===== config.mk =====
export PLATFORM = asap7
export DESIGN_NAME = quad_warp_mapper
export DESIGN_NICKNAME = d
export VERILOG_FILES = /design/src/rtl/quad_warp_pkg.sv /design/src/rtl/seq_divider.sv /design/src/rtl/quad_warp_mapper.sv
export SDC_FILE = /design/constraint.sdc
export NUM_CORES = 2
export LEC_CHECK = 0
export CAP_MARGIN = 40
export CORE_MARGIN = 1.5
export CORE_UTILIZATION = 55
export CORNER = BC
export CTS_BUF_LIST = BUFx16f_ASAP7_75t_R
export CTS_CLUSTER_DIAMETER = 40
export DETAILED_ROUTE_END_ITERATION = 6
export DONT_BUFFER_PORTS = 1
export PLACE_DENSITY_LB_ADDON = 0.1
export SLEW_MARGIN = 20
export SYNTH_ARGS = -nofsm -noshare
export SYNTH_HDL_FRONTEND = slang
export SYNTH_HIERARCHICAL = 1
export SYNTH_MINIMUM_KEEP_SIZE = 0
export SYNTH_SLANG_ARGS = --single-unit

===== constraint.sdc =====
# times in ps, capacitances in fF
create_clock -name clk -period 650 [get_ports clk]
set_input_delay 195 -clock clk [delete_from_list [all_inputs] [get_ports clk]]
set_output_delay 195 -clock clk [all_outputs]
set_load 2 [all_outputs]

===== src/rtl/quad_warp_pkg.sv =====
// Shared types and width helpers for the quad warp mapper.
package quad_warp_pkg;

  typedef enum logic [2:0] {
    IDLE,
    FRAME_DIV,
    ROW_DIV,
    STREAM,
    DRAIN
  } state_t;

  // Corner storage is sized for the widest supported coordinate.
  localparam int CRD_W = 16;

  typedef struct packed {
    logic [CRD_W-1:0] x;
    logic [CRD_W-1:0] y;
  } corner_t;

  // Divider width: magnitude of a fixed-point difference plus one guard bit.
  function automatic int quot_width(input int x_bits, input int frac_bits);
    return x_bits + frac_bits + 1;
  endfunction

  // Signed accumulator / delta width.
  function automatic int acc_width(input int x_bits, input int frac_bits);
    return x_bits + frac_bits + 2;
  endfunction

endpackage


===== src/rtl/seq_divider.sv =====
// Unsigned restoring divider, one quotient bit per cycle.
// i_start loads the operands (one cycle); o_done and o_quotient are valid
// together during the final iteration cycle, so a divide occupies W+1 cycles.
module seq_divider #(
  parameter int W = 21
) (
  input  logic         clk,
  input  logic         reset,
  input  logic         i_start,
  input  logic [W-1:0] i_dividend,
  input  logic [W-1:0] i_divisor,
  output logic         o_busy,
  output logic         o_done,
  output logic [W-1:0] o_quotient
);
  localparam int CNT_W = $clog2(W + 1);

  logic [W-1:0]     r_quo;
  logic [W-1:0]     r_dsr;
  logic [W-1:0]     r_rem;
  logic [CNT_W-1:0] r_cnt;
  logic             r_busy;

  logic [W:0]   w_shift;
  logic         w_ge;
  logic [W-1:0] w_rem_next;

  // Trial subtraction for the current quotient bit.
  always_comb begin
    w_shift    = {r_rem, r_quo[W-1]};
    w_ge       = (w_shift >= {1'b0, r_dsr});
    w_rem_next = w_ge ? W'(w_shift - {1'b0, r_dsr}) : w_shift[W-1:0];
  end

  // Load on start, then shift one quotient bit in per cycle.
  always_ff @(posedge clk) begin
    if (reset) begin
      r_quo  <= '0;
      r_dsr  <= '0;
      r_rem  <= '0;
      r_cnt  <= '0;
      r_busy <= 1'b0;
    end else if (i_start) begin
      r_quo  <= i_dividend;
      r_dsr  <= i_divisor;
      r_rem  <= '0;
      r_cnt  <= CNT_W'(W);
      r_busy <= 1'b1;
    end else if (r_busy) begin
      r_rem <= w_rem_next;
      r_quo <= {r_quo[W-2:0], w_ge};
      r_cnt <= r_cnt - 1'b1;
      if (r_cnt == CNT_W'(1)) r_busy <= 1'b0;
    end
  end

  assign o_busy     = r_busy;
  assign o_done     = r_busy && (r_cnt == CNT_W'(1));
  assign o_quotient = {r_quo[W-2:0], w_ge};

endmodule


===== src/rtl/quad_warp_mapper.sv =====
// Bilinear corner-driven mapper: streams raster source pixels out with their
// interpolated destination coordinate. Edge and row deltas share one divider.
// Optional build macro CLIP_OUTPUT_EN: out-of-range pixels are consumed
// silently instead of being emitted with wrapped coordinates.
// Assumes Y_BITS <= X_BITS.
module quad_warp_mapper
  import quad_warp_pkg::*;
#(
  parameter int SRC_W     = 640,
  parameter int SRC_H     = 480,
  parameter int X_BITS    = 10,
  parameter int Y_BITS    = 9,
  parameter int FRAC_BITS = 10,
  parameter int PIX_BITS  = 18
) (
  input  logic                clk,
  input  logic                reset,
  input  logic                corners_valid,
  output logic                corners_ready,
  input  logic [X_BITS-1:0]   a_x,
  input  logic [X_BITS-1:0]   b_x,
  input  logic [X_BITS-1:0]   c_x,
  input  logic [X_BITS-1:0]   d_x,
  input  logic [Y_BITS-1:0]   a_y,
  input  logic [Y_BITS-1:0]   b_y,
  input  logic [Y_BITS-1:0]   c_y,
  input  logic [Y_BITS-1:0]   d_y,
  input  logic [PIX_BITS-1:0] pix_in,
  input  logic                pix_in_valid,
  output logic                pix_in_ready,
  output logic [PIX_BITS-1:0] pix_out,
  output logic [X_BITS-1:0]   out_x,
  output logic [Y_BITS-1:0]   out_y,
  output logic                out_valid,
  input  logic                out_ready,
  output logic                frame_done
);
  localparam int QW    = quot_width(X_BITS, FRAC_BITS);
  localparam int ACC_W = acc_width(X_BITS, FRAC_BITS);
  localparam int NUM_W = ACC_W + 1;
  localparam int COL_W = $clog2(SRC_W);
  localparam int ROW_W = $clog2(SRC_H);

  state_t                    r_state;
  corner_t                   r_a, r_b, r_c, r_d;
  logic [1:0]                r_div_idx;
  logic                      r_neg;
  logic signed [ACC_W-1:0]   r_lx, r_ly, r_rx, r_ry, r_px, r_py;
  logic signed [ACC_W-1:0]   r_dlx, r_dly, r_drx, r_dry, r_hx, r_hy;
  logic [COL_W-1:0]          r_col;
  logic [ROW_W-1:0]          r_row;
  logic [PIX_BITS-1:0]       r_pix;
  logic [X_BITS-1:0]         r_x;
  logic [Y_BITS-1:0]         r_y;
  logic                      r_valid;
  logic                      r_frame_done;

  logic signed [NUM_W-1:0]   w_num;
  logic                      w_neg;
  logic [QW-1:0]             w_dividend;
  logic [QW-1:0]             w_divisor;
  logic [QW-1:0]             w_quo;
  logic                      w_div_busy;
  logic                      w_div_done;
  logic                      w_div_start;
  logic signed [ACC_W-1:0]   w_delta;
  logic                      w_pix_ready;
  logic                      w_accept;
  logic                      w_emit;

  // Select the signed numerator for the divide in progress and split sign/magnitude.
  always_comb begin
    w_num = '0;
    if (r_state == FRAME_DIV) begin
      case (r_div_idx)
        2'd0:    w_num = $signed(NUM_W'(r_d.x) - NUM_W'(r_a.x)) <<< FRAC_BITS;
        2'd1:    w_num = $signed(NUM_W'(r_d.y) - NUM_W'(r_a.y)) <<< FRAC_BITS;
        2'd2:    w_num = $signed(NUM_W'(r_c.x) - NUM_W'(r_b.x)) <<< FRAC_BITS;
        default: w_num = $signed(NUM_W'(r_c.y) - NUM_W'(r_b.y)) <<< FRAC_BITS;
      endcase
    end else if (r_div_idx[0]) begin
      w_num = NUM_W'(r_ry) - NUM_W'(r_ly);
    end else begin
      w_num = NUM_W'(r_rx) - NUM_W'(r_lx);
    end
    w_neg       = w_num[NUM_W-1];
    w_dividend  = QW'(w_neg ? -w_num : w_num);
    w_divisor   = (r_state == FRAME_DIV) ? QW'(SRC_H - 1) : QW'(SRC_W - 1);
    w_div_start = ((r_state == FRAME_DIV) || (r_state == ROW_DIV)) && !w_div_busy;
    w_delta     = r_neg ? -$signed(ACC_W'(w_quo)) : $signed(ACC_W'(w_quo));
  end

  // Handshake and output-range decision for the current pixel.
  always_comb begin
    w_pix_ready = (r_state == STREAM) && (!r_valid || out_ready);
    w_accept    = w_pix_ready && pix_in_valid;
`ifdef CLIP_OUTPUT_EN
    w_emit = !r_px[ACC_W-1] && !r_py[ACC_W-1] &&
             !(|r_px[ACC_W-2:FRAC_BITS+X_BITS]) &&
             !(|r_py[ACC_W-2:FRAC_BITS+Y_BITS]);
`else
    w_emit = 1'b1;
`endif
  end

  seq_divider #(.W(QW)) u_div (
    .clk        (clk),
    .reset      (reset),
    .i_start    (w_div_start),
    .i_dividend (w_dividend),
    .i_divisor  (w_divisor),
    .o_busy     (w_div_busy),
    .o_done     (w_div_done),
    .o_quotient (w_quo)
  );

  // Control FSM, accumulators and registered output word.
  always_ff @(posedge clk) begin
    if (reset) begin
      r_state      <= IDLE;
      r_a          <= '0;
      r_b          <= '0;
      r_c          <= '0;
      r_d          <= '0;
      r_div_idx    <= '0;
      r_neg        <= 1'b0;
      r_lx         <= '0;
      r_ly         <= '0;
      r_rx         <= '0;
      r_ry         <= '0;
      r_px         <= '0;
      r_py         <= '0;
      r_dlx        <= '0;
      r_dly        <= '0;
      r_drx        <= '0;
      r_dry        <= '0;
      r_hx         <= '0;
      r_hy         <= '0;
      r_col        <= '0;
      r_row        <= '0;
      r_pix        <= '0;
      r_x          <= '0;
      r_y          <= '0;
      r_valid      <= 1'b0;
      r_frame_done <= 1'b0;
    end else begin
      r_frame_done <= 1'b0;
      if (w_div_start) r_neg <= w_neg;

      if (w_accept) begin
        r_pix   <= pix_in;
        r_x     <= r_px[FRAC_BITS+X_BITS-1:FRAC_BITS];
        r_y     <= r_py[FRAC_BITS+Y_BITS-1:FRAC_BITS];
        r_valid <= w_emit;
      end else if (out_ready) begin
        r_valid <= 1'b0;
      end

      case (r_state)
        IDLE: begin
          if (corners_valid) begin
            r_a.x     <= CRD_W'(a_x);
            r_a.y     <= CRD_W'(a_y);
            r_b.x     <= CRD_W'(b_x);
            r_b.y     <= CRD_W'(b_y);
            r_c.x     <= CRD_W'(c_x);
            r_c.y     <= CRD_W'(c_y);
            r_d.x     <= CRD_W'(d_x);
            r_d.y     <= CRD_W'(d_y);
            r_lx      <= ACC_W'(a_x) << FRAC_BITS;
            r_ly      <= ACC_W'(a_y) << FRAC_BITS;
            r_rx      <= ACC_W'(b_x) << FRAC_BITS;
            r_ry      <= ACC_W'(b_y) << FRAC_BITS;
            r_div_idx <= '0;
            r_col     <= '0;
            r_row     <= '0;
            r_state   <= FRAME_DIV;
          end
        end
        FRAME_DIV: begin
          if (w_div_done) begin
            case (r_div_idx)
              2'd0:    r_dlx <= w_delta;
              2'd1:    r_dly <= w_delta;
              2'd2:    r_drx <= w_delta;
              default: r_dry <= w_delta;
            endcase
            r_div_idx <= r_div_idx + 2'd1;
            if (r_div_idx == 2'd3) r_state <= ROW_DIV;
          end
        end
        ROW_DIV: begin
          if (w_div_done) begin
            if (!r_div_idx[0]) begin
              r_hx      <= w_delta;
              r_div_idx <= 2'd1;
            end else begin
              r_hy      <= w_delta;
              r_px      <= r_lx;
              r_py      <= r_ly;
              r_div_idx <= '0;
              r_state   <= STREAM;
            end
          end
        end
        STREAM: begin
          if (w_accept) begin
            r_px <= r_px + r_hx;
            r_py <= r_py + r_hy;
            if (r_col == COL_W'(SRC_W - 1)) begin
              r_col <= '0;
              r_lx  <= r_lx + r_dlx;
              r_ly  <= r_ly + r_dly;
              r_rx  <= r_rx + r_drx;
              r_ry  <= r_ry + r_dry;
              if (r_row == ROW_W'(SRC_H - 1)) begin
                r_state <= DRAIN;
              end else begin
                r_row   <= r_row + 1'b1;
                r_state <= ROW_DIV;
              end
            end else begin
              r_col <= r_col + 1'b1;
            end
          end
        end
        DRAIN: begin
          // A clipped final pixel leaves nothing pending, so !r_valid also ends the frame.
          if (!r_valid || out_ready) begin
            r_frame_done <= 1'b1;
            r_state      <= IDLE;
          end
        end
        default: r_state <= IDLE;
      endcase
    end
  end

  assign corners_ready = (r_state == IDLE);
  assign pix_in_ready  = w_pix_ready;
  assign pix_out       = r_pix;
  assign out_x         = r_x;
  assign out_y         = r_y;
  assign out_valid     = r_valid;
  assign frame_done    = r_frame_done;

endmodule

==> metrics.log <==
[metrics] run status: finished, final reports clean
[metrics] headroom to the max-slew limit: 0.3168
[metrics] wire length of the first global-routing pass: 17,120 µm
[metrics] largest area contributor in the synthesized netlist: DFFHQNx1_ASAP7_75t_R
[metrics] max-cap viol count: 0
[metrics] placed standard-cell area: 471.3 µm²
[metrics] final worst clock skew: 11.48 ps
[metrics] endpoint kind of the worst setup timing path: flop
[metrics] Core Area: 859.8 µm²
[metrics] clock tree buffer depth: 3
[metrics] start point of the critical path: u_div/r_dsr[0]
[metrics] top library cells by usage in the layout, fill and taps aside: DFFHQNx1_ASAP7_75t_R (462), NAND2x1_ASAP7_75t_R (373), OA211x2_ASAP7_75t_R (369)
[metrics] cell at the root of the clock tree: BUFx16f_ASAP7_75t_R
[metrics] YS warnings: 33
[metrics] final standard cell area without fillers: 482.5 µm²
[metrics] reg2reg start: u_div/r_dsr[0]
[metrics] leakage power: 347.9 nW
[metrics] count of filler cells inserted in the layout: 4,391
[metrics] sequential cell area fraction in the yosys report: 0.2818
[metrics] global-route usage over all layers: 0.1256
[metrics] clock tree from TritonCTS: done
[metrics] Max stage delay cell, worst path: DFFHQNx1_ASAP7_75t_R
[metrics] most used flip-flop cell after synthesis: DFFHQNx1_ASAP7_75t_R
[metrics] first drt pass iteration count: 4
[metrics] Max rail drop VDD: 4.478 mV
[metrics] clock-pin slew reported for the worst setup and hold paths after clock tree synthesis: 13 ps
[metrics] count of antenna diodes in the layout: 0
[metrics] class of the worst hold path: reg -> reg
[metrics] die area: 0.001057 mm²
[metrics] final RePlAce weighted congestion: 0.5984
[metrics] critical path start-end classification: reg -> reg
[metrics] time the worst path needs with I/O delays and setup: 620.5 ps
[metrics] Final Routed Wirelength: 11,630 µm
[metrics] DRC violations left: 0
[metrics] number of DRC markers after the initial detailed-route iteration: 939
[metrics] number of buffers inserted to repair setup after CTS: 0
[metrics] FFs w/ async S/R, synth: 0
[metrics] area overhead of the layout relative to synthesis: 0.6968%
[metrics] Post-CTS Resized: 0
[metrics] top cells by area in the synthesized netlist: DFFHQNx1_ASAP7_75t_R (28%), XNOR2x2_ASAP7_75t_R (9.5%), OA211x2_ASAP7_75t_R (9.0%)
[metrics] layout cell share with drive strength beyond 1: 0.4365
[metrics] flop and latch count out of synthesis: 463
[metrics] Cell Rows: 108
[metrics] Num Clock Sinks: 463
[metrics] count of cell types in the netlist: 52
[metrics] cell with the most instances on the worst path: OR3x1_ASAP7_75t_R
[metrics] CP max FO: 16
[metrics] actual slew at the worst max-slew pin: 218.6 ps
[metrics] unrepaired setup endpoints after global routing: no
[metrics] overall die height: 32.52 µm
[metrics] area share of the largest cell type after synthesis: 0.2818
[metrics] worst skew pair latency: 70 ps
[metrics] sequential cell area: 135.0 µm²
[metrics] effective utilization at floorplan: 0.5574
[metrics] residual overflow from global routing: 0
[metrics] TritonCTS Buffers: 26
[metrics] post-DR wirelength/cell: 3.015 µm
[metrics] Cell Pwr Density: 12,050 mW/mm²
[metrics] dpl hpwl: 8523 µm
[metrics] cell area after synthesis: 479.2 µm²
[metrics] CTS H-tree depth: 1
[metrics] routed vias/inst: 8.881
[metrics] leading cell type in the layout, fill and taps excluded: DFFHQNx1_ASAP7_75t_R
[metrics] number of buffers inserted for hold repair after clock tree synthesis: 0
[metrics] IO buf count: 0
[metrics] maximum clock frequency: 1612 MHz
[metrics] area occupied by multi-input gates: 309.2 µm²
[metrics] Post-Syn Instances: 3,769
[metrics] syn avg cell area: 0.1271 µm²
[metrics] summed negative setup slack over all endpoints: 0 ps
[metrics] worst min-delay path startpoint: r_col[2]
[metrics] horizontal extent of the die: 32.52 µm
[metrics] fraction of the cycle the final worst path needs: 0.9545
[metrics] CP Launch Type: flop
[metrics] Routed Antenna Nets: 0
[metrics] via count of the first global-routing pass: 29,682
[metrics] number of vias in the routed layout: 34,244
[metrics] maximum number of pins on one net before global-route repair: 141
[metrics] fin nets: 3,686
[metrics] slowest stage delay, CP: 43 ps
[metrics] count of final max-slew check failures: 0
[metrics] number of endpoints failing setup at the final stage: 0
[metrics] Req. time, crit path: 705 ps
[metrics] Cell Chain, Critical Path: INVx1 -> AND2x2 -> FAx1 -> AND2x2 -> AO221x1 -> AND4x2 -> OAI21x1 -> AO21x2 -> AO211x2 -> AND2x4 -> INVx6 -> OR4x1 -> OR3x1 -> OR3x1 -> OR2x2 -> OR3x1 -> OR3x1 -> OR3x1 -> OR3x1 -> OR3x1 -> OR2x2 -> AND2x2 -> XOR2x2 -> OA211x2
[metrics] arrival time at the worst endpoint: 675 ps
[metrics] Top Ports: 140
[metrics] final hold violation count: 0
## cells in the mapped netlist (8+ instances only)
library cell          count
DFFHQNx1_ASAP7_75t_R    463
NAND2x1_ASAP7_75t_R     375
OA211x2_ASAP7_75t_R     369
INVx1_ASAP7_75t_R       313
XNOR2x2_ASAP7_75t_R     283
BUFx2_ASAP7_75t_R       277
AO21x1_ASAP7_75t_R      256
AND2x2_ASAP7_75t_R      182
OR2x2_ASAP7_75t_R       171
MAJx2_ASAP7_75t_R       170
OA21x2_ASAP7_75t_R      128
XOR2x2_ASAP7_75t_R      107
AND3x1_ASAP7_75t_R       97
OR3x1_ASAP7_75t_R        79
OAI21x1_ASAP7_75t_R      60
NOR2x1_ASAP7_75t_R       52
AOI21x1_ASAP7_75t_R      48
AO221x1_ASAP7_75t_R      43
AO32x1_ASAP7_75t_R       41
AO22x1_ASAP7_75t_R       34
FAx1_ASAP7_75t_R         22
OR4x1_ASAP7_75t_R        21
OAI22x1_ASAP7_75t_R      19
AOI211x1_ASAP7_75t_R     16
AND4x1_ASAP7_75t_R       13
OA22x2_ASAP7_75t_R       13
OA31x2_ASAP7_75t_R       13
AO211x2_ASAP7_75t_R      11
XNOR2x1_ASAP7_75t_R      11
NOR3x1_ASAP7_75t_R        9
OR5x1_ASAP7_75t_R         8
## per-layer routing
metal	share of wire	routed length, µm	up-vias	GRT usage
M7	0	0	-	0
M6	0	0	0	0
M5	0.029	336	2	0.02279
M4	0.12	1360	233	0.03224
M3	0.46	5395	2256	0.2457
M2	0.39	4533	19237	0.3109
M1	-	-	12516	-
## registers in the layout (all words and copies together), names as in the netlist, 22 cells and up
register  count
r_rx         22
r_dlx        22
r_ly         22
r_ry         22
r_dly        22
r_dry        22
r_drx        22
r_lx         22
## power breakdown
part | switching, mW | leakage (nW) | internal (mW)
Clock | 0.422 | 9.87 | 0.397
Sequential | 0.204 | 75.9 | 1.33
Combinational | 1.62 | 262 | 1.84
## through the flow
step | power (mW) | instances | worst slack [ps] | hold WS (ps) | util
2_1_floorplan | 4.633 | 3784 | 62.01 | 43.87 | -
3_3_place_gp | 4.945 | 3799 | 41.11 | 45.39 | 0.5463
3_5_place_dp | 4.980 | 3806 | 36.82 | 45.72 | 0.5481
4_1_cts | 5.777 | 3854 | 35.25 | 46.09 | 0.5605
5_1_grt | 5.954 | 3856 | 15.48 | 47.19 | 0.5612
6_report | 5.814 | 3856 | 29.55 | 45.74 | 0.5612
## worst max-delay path: cells and delay by family, from the launching register on
family	cells	cell delay (ps)
simple gates	15	367
compound gates	5	115
flops	1	43
xor+xnor	1	28
buf+inv	2	22
fa+ha+maj	1	20
## path summary, 6_finish.rpt
kind | to | slack [ps] | cells after the start
min | r_col[2] | 46 | 2
max reg2reg | r_dlx[20] | 30 | 24
max | r_dlx[20] | 30 | 24
min reg2reg | r_col[2] | 46 | 2
## area by class of cell
| class | instances | share of cell area |
|---|---|---|
| inverters | 319 | 0.02934 |
| multi-input cells | 2702 | 0.6408 |
| clock buffers | 27 | 0.01795 |
| well taps | 271 | 0.01638 |
| tie cells | 17 | 0.001541 |
| flip-flops and latches | 463 | 0.2798 |
| repair buffers | 36 | 0.01015 |
| clock inverters | 21 | 0.004049 |
## kinds of logic (layout without fill, tap and decap cells)
family | after synthesis | after routing | synth area share
flops | 463 | 463 | 0.2818
xor+xnor | 401 | 401 | 0.1345
compound gates | 1089 | 1089 | 0.2638
other cells | 2 | 17 | 0.0001826
fa+ha+maj | 192 | 192 | 0.05592
buf+inv | 602 | 403 | 0.07308
simple gates | 1020 | 1020 | 0.1907
(Power assumes the default switching activity.)
